File: src/rtl/rv32_pkg.sv
// Shared RV32 core definitions: fetch sequencer state encoding and the
// system-instruction encodings the decoder matches to raise halt_instr.
package rv32_pkg;

  typedef enum logic [2:0] {
    FETCH = 3'd0,
    EXEC  = 3'd1,
    MEM   = 3'd2,
    HALT  = 3'd3,
    ERROR = 3'd4
  } fetch_state_t;

  localparam logic [31:0] INSTR_EBREAK = 32'h0010_0073;
  localparam logic [31:0] INSTR_ECALL  = 32'h0000_0073;

  function automatic logic is_halt_instr(input logic [31:0] word);
    return (word == INSTR_EBREAK) || (word == INSTR_ECALL);
  endfunction

endpackage

File: src/rtl/fetch_sequencer_ack_timer.sv
// Acknowledge wait timer for fetch_sequencer: counts idle request cycles and
// flags the last permitted cycle before a timeout fault.
module ack_timer #(
  parameter int TIMEOUT_CYCLES = 16
) (
  input  logic clock,
  input  logic reset,
  input  logic clear,
  input  logic count_en,
  output logic terminal
);

  localparam int W = $clog2(TIMEOUT_CYCLES);
  localparam logic [W-1:0] LAST = W'(TIMEOUT_CYCLES - 1);

  logic [W-1:0] count_reg;

  always_ff @(posedge clock or negedge reset) begin
    if (!reset) begin
      count_reg <= '0;
    end else if (clear) begin
      count_reg <= '0;
    end else if (count_en) begin
      count_reg <= count_reg + W'(1);
    end
  end

  assign terminal = (count_reg == LAST);

endmodule

File: src/rtl/fetch_sequencer.sv
// Fetch/execute/memory cadence controller driving imem/dmem requests and the PC
// enable. Define FETCH_SEQUENCER_TIMEOUT_EN to enable the acknowledge timeout fault.
module fetch_sequencer
  import rv32_pkg::*;
#(
  parameter int TIMEOUT_CYCLES = 16
) (
  input  logic        clock,
  input  logic        reset,
  input  logic        imem_ack,
  input  logic [31:0] imem_rdata,
  input  logic        dmem_access,
  input  logic        dmem_ack,
  input  logic        halt_instr,
  input  logic        resume,
  output logic        imem_req,
  output logic [31:0] instr_out,
  output logic        instr_valid,
  output logic        dmem_req,
  output logic        pc_en,
  output logic        halted,
  output logic        fetch_err
);

  if (TIMEOUT_CYCLES < 2) begin : g_timeout_check
    $error("fetch_sequencer: TIMEOUT_CYCLES must be at least 2");
  end

  fetch_state_t state_reg, state_next;
  logic [31:0]  instr_reg;
  logic         load_instr;
  // Set after the first HALT cycle so a resume held high on entry is not taken.
  logic         halt_armed_reg;

`ifdef FETCH_SEQUENCER_TIMEOUT_EN
  logic timer_clear;
  logic timer_count;
  logic timeout;

  assign timer_clear = (state_next != state_reg);
  assign timer_count = ((state_reg == FETCH) && !imem_ack) ||
                       ((state_reg == MEM) && !dmem_ack);

  ack_timer #(
    .TIMEOUT_CYCLES(TIMEOUT_CYCLES)
  ) u_ack_timer (
    .clock    (clock),
    .reset    (reset),
    .clear    (timer_clear),
    .count_en (timer_count),
    .terminal (timeout)
  );
`endif

  always_ff @(posedge clock or negedge reset) begin
    if (!reset) begin
      state_reg      <= FETCH;
      instr_reg      <= '0;
      halt_armed_reg <= 1'b0;
    end else begin
      state_reg      <= state_next;
      halt_armed_reg <= (state_reg == HALT);
      if (load_instr) begin
        instr_reg <= imem_rdata;
      end
    end
  end

  always_comb begin
    state_next = state_reg;
    pc_en      = 1'b0;
    load_instr = 1'b0;
    case (state_reg)
      FETCH: begin
        if (imem_ack) begin
          load_instr = 1'b1;
          state_next = EXEC;
        end
`ifdef FETCH_SEQUENCER_TIMEOUT_EN
        else if (timeout) begin
          state_next = ERROR;
        end
`endif
      end
      EXEC: begin
        if (halt_instr) begin
          state_next = HALT;
        end else if (dmem_access) begin
          state_next = MEM;
        end else begin
          pc_en      = 1'b1;
          state_next = FETCH;
        end
      end
      MEM: begin
        if (dmem_ack) begin
          pc_en      = 1'b1;
          state_next = FETCH;
        end
`ifdef FETCH_SEQUENCER_TIMEOUT_EN
        else if (timeout) begin
          state_next = ERROR;
        end
`endif
      end
      HALT: begin
        if (resume && halt_armed_reg) begin
          pc_en      = 1'b1;
          state_next = FETCH;
        end
      end
`ifdef FETCH_SEQUENCER_TIMEOUT_EN
      ERROR: begin
        state_next = ERROR;
      end
`endif
      default: begin
        state_next = FETCH;
      end
    endcase
  end

  assign imem_req    = (state_reg == FETCH);
  assign dmem_req    = (state_reg == MEM);
  assign instr_valid = (state_reg == EXEC) || (state_reg == MEM) || (state_reg == HALT);
  assign halted      = (state_reg == HALT);
  assign instr_out   = instr_reg;

`ifdef FETCH_SEQUENCER_TIMEOUT_EN
  assign fetch_err = (state_reg == ERROR);
`else
  assign fetch_err = 1'b0;
`endif

endmodule

File: config.mk
export PLATFORM = ihp-sg13g2
export DESIGN_NAME = fetch_sequencer
export DESIGN_NICKNAME = d
export VERILOG_FILES = /design/src/rtl/rv32_pkg.sv /design/src/rtl/fetch_sequencer_ack_timer.sv /design/src/rtl/fetch_sequencer.sv
export SDC_FILE = /design/constraint.sdc
export NUM_CORES = 1
export LEC_CHECK = 0
export ABC_AREA = 1
export BUFFER_PORTS_ARGS = -buffer_cell sg13g2_buf_2
export CAP_MARGIN = 40
export CORE_MARGIN = 20
export CORE_UTILIZATION = 43
export DETAILED_ROUTE_END_ITERATION = 8
export HOLD_SLACK_MARGIN = 0.03
export PLACE_DENSITY = 0.82
export SETUP_SLACK_MARGIN = 0.1
export SLEW_MARGIN = 15
export SYNTH_ARGS = -nofsm -noshare
export SYNTH_HDL_FRONTEND = slang
export SYNTH_SLANG_ARGS = --single-unit
File: constraint.sdc
create_clock -name clock -period 0.8 [get_ports clock]
set_clock_uncertainty 0.1 [all_clocks]
set_input_delay 0.08 -clock clock [delete_from_list [all_inputs] [get_ports clock]]
set_output_delay 0.08 -clock clock [all_outputs]
set_load 0.03 [all_outputs]
# Yosys cells after proc, flatten, opt, wreduce, memory -nomap -nowiden
# Index checks and enable logic that the tools add are counted.
# op_classes
n_eq_ne	6
muxes	13
reduce_logical	5
# op_table
cell	n
3-bit case mux with 4 select lines	1
3-bit 2-to-1 mux	3
3-bit by 2-bit == test with 1-bit output, second input constant	2
1-bit 2-to-1 mux	6
2-bit 2-to-1 mux	2
2-bit inequality test, second input constant	2
3-bit by 1-bit == test with 1-bit output, second input constant	1
3-bit logical NOT	1
1-bit case mux with 3 select lines	1
3-bit AND reduction	1
1-bit logical OR	2
2-bit by 1-bit inequality test with 1-bit output, second input constant	1
1-bit logical AND	1
# word_totals
wordCells	27
reg_bits	36

# Depth between registers and ports, before layout
# Gate-level depths: netlist of the first run.
# depth
word_depth	3
ltp_mapped	6
ltp_nobuf	5

# Least setup slack after synthesis of the first run
# No wires, ideal clock.
# synth_timing
path_type	register to register
startpoint	register state_reg[1]
endpoint	register instr_reg[0], in the netlist instr_out[0]
period_less_slack_ns	1.037
stages_incl_launch_ff	6
arrival_ns	0.817
n_path_buf	1
slack_ns	-0.237
path_cell_list	dfrbpq_1 nor2_2 nand2_2 buf_8 nand2_1 nand2_1
# synth_via
elab_chain_cells	2
# synth_lines
item	line	rtl
start, declared	fetch_sequencer.sv:29	fetch_state_t state_reg, state_next;
start signal, assigned	fetch_sequencer.sv:61	state_reg <= state_next;
3-bit logical NOT	--	
net imem_req	fetch_sequencer.sv:16	output logic imem_req,
1-bit 2-to-1 mux	fetch_sequencer.sv:73	case (state_reg)
end signal, assigned	fetch_sequencer.sv:64	instr_reg <= imem_rdata;
end, declared	fetch_sequencer.sv:30	logic [31:0] instr_reg;
# The timed path passes the listed nets, and every way through them passes these cells.
# A chain may end at the register's enable or synchronous reset.

# Worst setup path in the final report of the first run
# layout_timing
startpoint	register state_reg[1]
endpoint	register state_reg[0]
# layout_via
elab_chain_cells	3
word_cells_on_any_way	9
cone_classes	eq/ne: 6; mux: 1; reduce/logical: 2
# layout_lines
item	line
3-bit by 2-bit == test with 1-bit output / 3-bit logical NOT (equally long branches)	fetch_sequencer.sv:73
2-bit by 1-bit inequality test with 1-bit output (no source line) / 2-bit inequality test (equally long branches)	--
3-bit AND reduction (no source line)	--
# Several ways; a longest one is shown, not always the timed one.

==> Implementation_results.wiki, run 1 <==
{| class="wikitable"
! Metric !! Value
|-
| Congestion Overflow GR || 0
|-
| Average vias per placed instance || roughly 5.8
|-
| Port Buffers || 75
|-
| Growth of design area from synthesis to finish || 108%
|-
| Post-Synthesis Net Count || a little over 200
|-
| Final Cycle Share || 1.37
|-
| Starting density of the core || 0.463
|-
| Floorplan die height || 121 um
|-
| Total number of yosys warnings || 1
|-
| Summed instance area of the synthesized netlist || about 2800 sq um
|-
| Number of max-cap violations || 0
|-
| Class of the worst hold path || primary input to register
|-
| Final Max Tran Viols || 0
|-
| Count of distinct cell types in the synthesized netlist || 15
|-
| Number of I/O pins || 77
|-
| Standard cell core area || 6060 sq um
|-
| Max-fanout violation count || 0
|-
| Setup repair after global routing missed its margin || true
|-
| Routed via count || 2033
|-
| Largest vdd supply drop || 23700 uV
|-
| Final critical delay including setup and external delays || 1.09 ns
|-
| Number of flip-flops in the largest register || 32
|-
| Count of final hold-check violations || 0
|-
| Multiplexer fraction of the synthesized cell area || 0
|-
| Critical path class || register to register
|-
| First-iteration detailed-routing DRC count || between 200 and 250
|-
| Area of the multi-input gates || 1100 sq um
|-
| Setup-violating endpoint count in the final report || 39
|-
| CTS Hold Bufs || 35
|-
| Transition at the pin with the smallest max-transition slack || 0.159 ns
|-
| Share of post-route cells with drive strength above 1 || 0.589
|-
| Sort of element at the start of the critical path || register
|-
| Post-Place Worst Slack || -0.0467 ns
|-
| Largest family of logic cells by synthesized area || simple AND/OR/NAND/NOR gates
|-
| CTS tree || built
|-
| Result of the run || finished, violations left
|-
| Power per standard cell area || ~1800 nW/um^2
|-
| Total GRT Usage || 0.0875
|-
| Critical-path maximum fanout || 4
|-
| Layout net count || 387
|-
| Number of clock sinks || 35
|-
| Routed wire length || 12100 um
|-
| Via count of the first global-routing pass || roughly 1800
|-
| Instance count of the mapped netlist || 166
|-
| Die area || 14600 sq um
|-
| Synthesized-area fraction occupied by ao, oa, aoi and oai cells || 0.00323
|-
| Estimated wirelength of the detail-placed design || 5090 um
|-
| Total leakage power || 113 nW
|-
| Global placer's final weighted congestion || between 0.5 and 0.6
|-
| Worst-case setup margin in the final layout || -0.294 ns
|-
| Well-Tap Cells || 0
|-
| Count of state elements after synthesis || 35
|-
| Required arrival time at the worst endpoint || 0.79 ns
|-
| Critical path data arrival time || 1.09 ns
|-
| First-pass iteration count of the detailed router || 4
|-
| Initial antenna violation count || 0
|-
| Simple-gate portion of the synthesized area || 0.314
|-
| Top library cells by usage in the layout, fill and taps aside || nand2_2 (62), buf_1 (46), buf_2 (46)
|-
| Worst R2R Setup Slack || -0.29 ns
|-
| Crit path capture type || register
|-
| Clock-pin slew on the worst setup and hold paths || 0.04 ns
|-
| Number of buffers added by the clock tree synthesis step || 9
|-
| Total of fill cells in the finished design || 80
|-
| Register area || 1770 sq um
|-
| Cell at the root of the clock tree || buf_4
|-
| Antenna-violating nets left || 0
|-
| Width of the die || between 100 and 150 um
|-
| Post-synthesis average cell area || about 17 sq um
|-
| Detail-routed net length per standard cell || between 30 and 40 um
|-
| Sequential fraction of the synthesis area || 0.611
|-
| Setup_tns || -6.90 ns
|-
| Remaining design rule violation count || 0
|-
| H-Tree Level Count || 3
|-
| Number of buffers between clock root and the deepest sink || 2
|-
| Parity-gate share of the synthesized area counting xor and xnor cells || 0
|-
| Worst slew margin relative to its limit || 0.936
|-
| Total inserted antenna cells || 0
|-
| Max Clock Freq || 914 MHz
|-
| First-pass GRT wire length || roughly 13000 um
|-
| Violations in the final reports || setup timing
|-
| Number of standard-cell rows in the floorplan || 20
|-
| Most common cell after layout, fill and taps aside || nand2_2
|-
| Pin count of the biggest net entering global routing || 9
|-
| Worst-skew pair later-pin latency || around 0.22 ns
|}
[per-layer routing]
layer / routed length [um] / up-vias / global-route usage
Metal1: - / 896 / -
Metal5: 0 / - / 0
Metal4: 1390 / 0 / 0.00995
Metal2: 6340 / 988 / 0.248
Metal3: 4370 / 149 / 0.112
[metrics by stage]
stage	hold WS (ns)	utilization	instances	total power, mW	cell area [sq um]
5_1_grt	0.0653	0.964	353	11.1	5840
3_3_place_gp	0.142	0.602	260	6.49	3650
6_report	0.0767	0.964	353	10.8	5840
2_1_floorplan	0.0763	-	166	5.44	2810
3_5_place_dp	0.144	0.602	260	6.57	3650
4_1_cts	-0.0146	0.899	320	9.63	5450
[area by class of cell]
cell class | instances | share of cell area
clock inverters | 5 | 0.00466
repair buffers | 178 | 0.463
multi-input cells | 117 | 0.189
clock buffers | 11 | 0.0249
flip-flops and latches | 35 | 0.304
tie cells | 1 | 0.00124
inverters | 6 | 0.0137
[what timing repair did]
item | in CTS | in global routing
setup endpoints to repair | 72 | 72
setup buffers | 9 | 33
resized for setup | 162 | 28
endpoints found under the hold margin | 37 | 1
pin swaps | 22 | 3
[worst paths after layout]
kind | cells past startpoint | end | startpoint
setup reg to reg | 9 | state_reg[0] | state_reg[1]
min in group asynchronous | 2 | instr_out[3] | reset
max in group asynchronous | 2 | instr_out[16] | reset
hold / removal | 3 | state_reg[1] | dmem_ack
setup / recovery | 9 | state_reg[0] | state_reg[1]
hold reg to reg | 2 | instr_out[26] | instr_out[26]
[kinds of logic (layout without fill, tap and decap cells)]
family,after synthesis,in the layout
and+or+nand+nor,116,116
other,1,1
DFF,35,35
AOI/OAI and AO/OA,1,1
buffers and inverters,13,200
[power by group]
group | total (mW) | switching [mW] | internal (mW)
logic | 5.71 | 2.58 | 3.13
clock network | 0.948 | 0.487 | 0.460
registers | 4.11 | 0.482 | 3.63
total | 10.8 | 3.55 | 7.22
[worst max-delay path: stages (launching register included)]
cell and delay, ns:
dfrbpq_2 0.21, buf_8 0.09, nand2_2 0.08, buf_1 0.08, buf_1 0.08, buf_1 0.07
buf_1 0.07, nor2_2 0.06, nor2_1 0.05, nor2_1 0.07
[synth_stat cells]
cell type  count  area (sq um)
nand2_1       98           711
dfrbpq_1      35          1710
buf_8          6           142
inv_1          5          27.2
nand2_2        5          54.4
nor2_1         5          36.3
nand3_1        3          27.2
nand2b_1       2          18.1
a21oi_1        1          9.07
buf_1          1          7.26
inv_8          1          18.1
nand3b_1       1          12.7
nor2_2         1          10.9
nor2b_1        1          9.07
tielo          1          7.26
(Power assumes the default switching activity.)
==> run 2, diff against run 1 <==
==> constraint.sdc (replaced) <==
create_clock -name clock -period 0.9 [get_ports clock]
set_clock_uncertainty 0.1 [all_clocks]
set_input_delay 0.09 -clock clock [delete_from_list [all_inputs] [get_ports clock]]
set_output_delay 0.09 -clock clock [all_outputs]
set_load 0.03 [all_outputs]
==> run 2 against run 1 <==
The run still ends with setup timing unresolved. Setup slack better by 0.18 ns. Wire length is 36% lower. Flip-flop and latch count stayed put. Non-clock buffer count is 30 lower. Count of clock-buffer cells in the layout is 2 lower. Sequential share of layout area is 4.6 points higher. Utilization is 15 points lower. Cell count is 9.1% lower. Global-route usage is 1.4 points lower. Worst hold slack worse by 0.038 ns. Clock power is 22% lower.
==> Implementation_results.wiki, run 2 (synthesis results as in run 1) <==
{| class="wikitable"
! Metric !! Value
|-
| Number of I/O pins || 77
|-
| Remaining design rule violation count || 0
|-
| Port Buffers || 75
|-
| Number of clock sinks || 35
|-
| Total of fill cells in the finished design || 229
|-
| Detail-routed net length per standard cell || 24.3 um
|-
| Total leakage power || 126 nW
|-
| Internal power || 5.12 mW
|-
| Length of routed wiring on Metal2 || 4630 um
|-
| Standard cell core area || slightly above 6000 sq um
|-
| CTS Hold Bufs || 35
|-
| Number of standard-cell rows in the floorplan || 20
|-
| Critical path data arrival time || 0.83 ns
|-
| Critical path class || register to output port
|-
| Post-Layout Inst Area || roughly 4900 sq um
|-
| Pwr Total || 7.52 mW
|-
| Setup-violating endpoint count in the final report || 39
|-
| Critical-path maximum fanout || 4
|-
| Floorplan die height || about 120 um
|-
| Average vias per placed instance || about 4.7
|-
| Initial antenna violation count || 0
|-
| Share of post-route cells with drive strength above 1 || 0.477
|-
| Layout net count || 357
|-
| Count of final hold-check violations || 0
|-
| Congestion Overflow GR || 0
|-
| Clock-pin slew on the worst setup and hold paths || 0.04 ns
|-
| Routed via count || roughly 1500
|-
| Total net switching power || 2.40 mW
|-
| Pin count of the biggest net entering global routing || 9
|-
| Well-Tap Cells || 0
|-
| Number of buffers added by the clock tree synthesis step || 9
|-
| Worst slew margin relative to its limit || 0.935
|-
| Required arrival time at the worst endpoint || 0.71 ns
|-
| Largest vdd supply drop || 22500 uV
|-
| First-pass iteration count of the detailed router || 4
|-
| Die area || 14600 sq um
|-
| Global placer's final weighted congestion || around 0.52
|-
| Growth of design area from synthesis to finish || 75.5%
|-
| Antenna-violating nets left || 0
|-
| H-Tree Level Count || 3
|-
| Most common cell after layout, fill and taps aside || buf_2
|-
| Total inserted antenna cells || 0
|-
| Width of the die || ~120 um
|-
| Number of buffers between clock root and the deepest sink || 2
|-
| Number of flip-flops in the largest register || 32
|-
| First-iteration detailed-routing DRC count || 48
|-
| Final Max Tran Viols || 0
|-
| Relative contribution of the clock network to total power || 0.099
|-
| Result of the run || finished, violations left
|-
| Top library cells by usage in the layout, fill and taps aside || buf_2 (80), nand2_1 (67), nand2_2 (36)
|-
| Register area || 1720 sq um
|-
| Placed Area || 3520 sq um
|-
| Fraction of power consumed by combinational cells || 0.453
|-
| Class of the worst hold path || primary input to register
|-
| CTS tree || built
|-
| Cell at the root of the clock tree || buf_4
|-
| Total GRT Usage || 0.0738
|-
| Setup repair after global routing missed its margin || true
|-
| Detailed-routed wire length on Metal4 || 233 um
|-
| Starting density of the core || 0.463
|-
| Crit path capture type || output port
|-
| Max-fanout violation count || 0
|-
| Worst-case setup margin in the final layout || -0.118 ns
|-
| Final critical delay including setup and external delays || 1.02 ns
|-
| Sw frac || 0.319
|-
| Sort of element at the start of the critical path || register
|-
| Routed wire length || 7790 um
|-
| Number of max-cap violations || 0
|-
| Max Clock Freq || 982 MHz
|-
| Final Cycle Share || 1.13
|-
| Via count of the first global-routing pass || 1606
|-
| Transition at the pin with the smallest max-transition slack || 0.162 ns
|-
| Detailed-routed wire length on Metal3 || approximately 3000 um
|-
| Power per standard cell area || 1530 nW/um^2
|-
| First-pass GRT wire length || 11300 um
|-
| Area of the multi-input gates || 1020 sq um
|-
| Violations in the final reports || setup timing
|-
| Worst-skew pair later-pin latency || around 0.22 ns
|-
| Estimated wirelength of the detail-placed design || 5030 um
|-
| Part of the power in registers || 0.448
|}
==> run 2: cell types whose count changed in the layout (fill, tap and decap cells not counted), moves of 3 or more <==
cell	previous run	this run
buf_8	42	11
buf_2	46	80
nand2_1	41	67
buf_4	12	9
nand2_2	62	36
dfrbpq_1	3	33
buf_1	46	16
dfrbpq_2	32	2
==> run 2: final cells by class <==
class,count,share of cell area
clock inverters,5,0.00553
inverters,6,0.0158
flip-flops and latches,35,0.349
clock buffers,9,0.0265
repair buffers,148,0.395
multi-input cells,117,0.206
tie cells,1,0.00147
==> run 2: final timing paths <==
| path | startpoint | end | slack (ns) | cells past startpoint |
|---|---|---|---|---|
| worst max-delay path | state_reg[0] | dmem_req | -0.12 | 5 |
| worst min-delay path | resume | state_reg[1] | 0.04 | 4 |
| worst max register to register | state_reg[0] | state_reg[1] | -0.10 | 10 |
| worst min register to register | instr_out[13] | instr_out[13] | 0.19 | 2 |
| max in group asynchronous | reset | instr_out[8] | 0.28 | 2 |
| min in group asynchronous | reset | instr_out[30] | 0.13 | 2 |
==> run 2: metal layers <==
layer	track usage	vias to the layer above	part of all wire
Metal3	0.100	35	0.38
Metal4	0	0	0.030
Metal5	0	-	0
Metal2	0.209	651	0.59
Metal1	-	837	-
==> run 2: power groups by stage <==
stage / combinational, mW / clock (mW) / sequential [mW]
CTS: 3.19 / 0.758 / 3.35
global route: 3.63 / 0.825 / 3.41
floorplan: 0.887 / 0 / 3.94
global placement: 2.27 / 0 / 3.34
detailed placement: 2.31 / 0 / 3.36
finish: 3.41 / 0.744 / 3.37
==> run 2: per-stage QoR <==
| step | instances | worst slack [ns] | utilization | hold slack, ns | setup TNS (ns) |
|---|---|---|---|---|---|
| 2_1_floorplan | 166 | -0.113 | - | 0.0863 | -3.38 |
| 3_3_place_gp | 253 | 0.0137 | 0.580 | 0.152 | 0 |
| 3_5_place_dp | 253 | -0.0392 | 0.580 | 0.154 | -0.145 |
| 4_1_cts | 320 | -0.0827 | 0.797 | 0.0278 | -0.516 |
| 5_1_grt | 321 | -0.168 | 0.812 | 0.0224 | -3.78 |
| 6_report | 321 | -0.118 | 0.812 | 0.0387 | -2.12 |
==> run 2: what timing repair did <==
item | 4_1_cts | 5_1_grt
setup buffers | 18 | 1
gates resized for setup | 69 | 15
setup endpoints to repair | 39 | 39
pin swaps | 26 | 4
hold endpoints to repair | 36 | 1
==> run 2: critical path, cell delays in order (launching register included) <==
cell and delay (ns):
dfrbpq_2 0.20, buf_8 0.09, buf_1 0.08, buf_8 0.07, nor2b_1 0.05, buf_2 0.12
==> run 3, diff against run 2 <==
--- a/config.mk
+++ b/config.mk
@@ -10,6 +10,7 @@
 export CAP_MARGIN = 40
 export CORE_MARGIN = 20
 export CORE_UTILIZATION = 43
+export CTS_CLUSTER_DIAMETER = 30
 export DETAILED_ROUTE_END_ITERATION = 8
 export HOLD_SLACK_MARGIN = 0.03
 export PLACE_DENSITY = 0.82
@@ -17,4 +18,5 @@
 export SLEW_MARGIN = 15
 export SYNTH_ARGS = -nofsm -noshare
 export SYNTH_HDL_FRONTEND = slang
+export SYNTH_HIERARCHICAL = 1
 export SYNTH_SLANG_ARGS = --single-unit
==> run 3 against run 2 <==
Largest power group is now registers. Flip-flop and latch count is the same. Fmax is 3.2% higher. Largest cell class unchanged. Synthesized cell count unchanged. The flow still finishes with violations (setup timing). Sequential power barely moved.
==> Implementation_results.wiki, run 3 <==
{| class="wikitable"
! Metric !! Value
|-
| Total leakage power || 131 nW
|-
| Post-synthesis average cell area || between 15 and 20 sq um
|-
| Antenna-violating nets left || 0
|-
| Port Buffers || 75
|-
| Class of the worst hold path || primary input to register
|-
| Synth top cells by count || nand2_1 (98), dfrbpq_1 (35), buf_8 (6)
|-
| Count of final hold-check violations || 0
|-
| Starting density of the core || 0.463
|-
| Number of I/O pins || between 70 and 80
|-
| Power per standard cell area || 1520 nW/um^2
|-
| Sequential fraction of the synthesis area || 0.611
|-
| Die area || 14600 sq um
|-
| Post-Synthesis Net Count || 205
|-
| Standard cell core area || 6060 sq um
|-
| Worst-case hold path end point || state_reg[1]
|-
| Worst R2R Setup Slack || -0.01 ns
|-
| Cell at the root of the clock tree || buf_4
|-
| Ranking of synthesized cells by area || dfrbpq_1 (61%), nand2_1 (25%), buf_8 (5.0%), nand2_2 (1.9%), nor2_1 (1.3%)
|-
| Max Clock Freq || 1010 MHz
|-
| Pin count of the biggest net entering global routing || 9
|-
| Worst slew margin relative to its limit || 0.940
|-
| Number of buffers between clock root and the deepest sink || 2
|-
| Cells on worst reg2reg path || 7
|-
| Critical path class || register to output port
|-
| Pwr Total || about 7.5 mW
|-
| Critical-path maximum fanout || 3
|-
| Congestion Overflow GR || 0
|-
| Routed wire length || 7360 um
|-
| Dominant cell by count in the synthesized netlist || nand2_1
|-
| RR Endpoint || instr_out[18]
|-
| Global placer's final weighted congestion || roughly 0.52
|-
| Initial antenna violation count || 0
|-
| Total GRT Usage || 0.0698
|-
| Setup-violating endpoint count in the final report || 11
|-
| Transition at the pin with the smallest max-transition slack || 0.150 ns
|-
| Top-area cell type share of the netlist area || 0.611
|-
| Cell type with the highest aggregate area in the netlist || dfrbpq_1
|-
| Share of post-route cells with drive strength above 1 || 0.514
|-
| Required arrival time at the worst endpoint || 0.71 ns
|-
| Placed cell count || 252
|-
| Number of flip-flops in the largest register || 32
|-
| Final Max Tran Viols || 0
|-
| Detail-routed net length per standard cell || around 23 um
|-
| Most common cell after layout, fill and taps aside || buf_2
|-
| CTS tree || built
|-
| Count of state elements after synthesis || 35
|-
| Routed via count || 1459
|-
| Critical path data arrival time || 0.80 ns
|-
| Width of the die || 121 um
|-
| Max-fanout violation count || 0
|-
| First-pass iteration count of the detailed router || 4
|-
| Total number of yosys warnings || 3
|-
| Setup repair after global routing missed its margin || true
|-
| Remaining design rule violation count || 0
|-
| Number of standard-cell rows in the floorplan || 20
|-
| Average vias per placed instance || 4.63
|-
| Floorplan die height || 121 um
|-
| Number of clock sinks || 35
|-
| Summed instance area of the synthesized netlist || 2810 sq um
|-
| Growth of design area from synthesis to finish || 75.4%
|-
| Number of max-cap violations || 0
|-
| Worst Hold Launch || resume
|-
| Count of distinct cell types in the synthesized netlist || 15
|-
| Final Cycle Share || 1.10
|-
| Well-Tap Cells || 0
|-
| Top library cells by usage in the layout, fill and taps aside || buf_2 (74), nand2_1 (52), nand2_2 (51)
|-
| Largest vdd supply drop || approximately 13000 uV
|-
| Sort of element at the start of the critical path || register
|-
| Via count of the first global-routing pass || 1565
|-
| Result of the run || finished, violations left
|-
| RR Startpoint || state_reg[1]
|-
| Instance count of the mapped netlist || 166
|-
| Number of buffers added by the clock tree synthesis step || 9
|-
| Violations in the final reports || setup timing
|-
| H-Tree Level Count || 3
|-
| Clock-pin slew on the worst setup and hold paths || 0.04 ns
|-
| First-pass GRT wire length || roughly 11000 um
|-
| Final critical delay including setup and external delays || between 0.9 and 1 ns
|-
| Dominant synthesized flop cell || dfrbpq_1
|-
| Number of instances on the worst hold path || 4
|-
| First-iteration detailed-routing DRC count || 53
|-
| Estimated wirelength of the detail-placed design || 4680 um
|-
| Crit path capture type || output port
|-
| Final Instance Count excl. Fillers || about 320
|-
| Layout net count || 349
|-
| Worst-skew pair later-pin latency || 0.22 ns
|-
| Worst-case setup margin in the final layout || -0.0868 ns
|-
| Total inserted antenna cells || 0
|-
| Post-Place Worst Slack || -0.0267 ns
|}
## run 3: cell counts after synthesis
No cell type changed its count.
## run 3: repair_timing
action                                 in CTS  in global routing
gates cloned                                0                  0
setup endpoints to repair                  38                 39
hold buffers                               35                  0
setup buffers                              11                  1
pin swaps                                  10                 14
resized for setup                          70                 18
endpoints found under the hold margin      39                  0
## run 3: through the flow
step	setup TNS (ns)	util	area [sq um]	hold WS [ns]
detailed placement	-0.139	0.584	3540	0.155
finish	-0.238	0.812	4920	0.0344
CTS	-0.235	0.795	4820	0.0310
global route	-1.94	0.812	4920	0.0364
floorplan	-3.38	-	2810	0.0863
global placement	0	0.584	3540	0.153
## run 3: per-layer routing
metal | track usage | up-vias | wire [um]
Metal5 | 0 | - | 0
Metal4 | 0 | 0 | 15
Metal3 | 0.0908 | 5 | 2770
Metal2 | 0.203 | 633 | 4570
Metal1 | - | 821 | -
## run 3: power by group
part	internal (mW)	switching, mW
logic	1.56	1.77
clock network	0.408	0.373
registers	3.11	0.230
total	5.08	2.37
## run 3: how the worst max path moves through the flow
| stage | start | endpoint | slack, ns |
|---|---|---|---|
| after global routing | state_reg[0] | pc_en | -0.17 |
| after detailed placement | state_reg[1] | instr_out[26] | -0.03 |
| final | state_reg[0] | pc_en | -0.09 |
| after floorplan | state_reg[1] | instr_out[10] | -0.11 |
| after CTS | state_reg[0] | pc_en | -0.1 |
| after global placement | state_reg[1] | instr_out[31] | 0.03 |
## run 3: cell families (layout without fill, tap and decap cells)
logic type,after synthesis,after routing,share of synthesized area
simple gates,116,116,0.314
flops,35,35,0.611
buf+inv,13,162,0.0692
compound gates,1,1,0.00323
other cells,1,1,0.00259
## run 3: area by class of cell
class / instances / area [sq um]
Tie cell: 1 / 7.26
Inverter: 6 / 76.2
Clock buffer: 11 / 145
Sequential cell: 35 / 1720
Clock inverter: 5 / 27.2
Timing Repair Buffer: 140 / 1870
Fill cell: 218 / 1140
Multi-Input combinational cell: 117 / 1070
## run 3: critical path, cell delays in order (launching register included)
cell	delay, ns
dfrbpq_2	0.21
buf_8	0.08
inv_8	0.02
nor2_2	0.06
nand2_2	0.05
nand3_1	0.04
buf_2	0.12
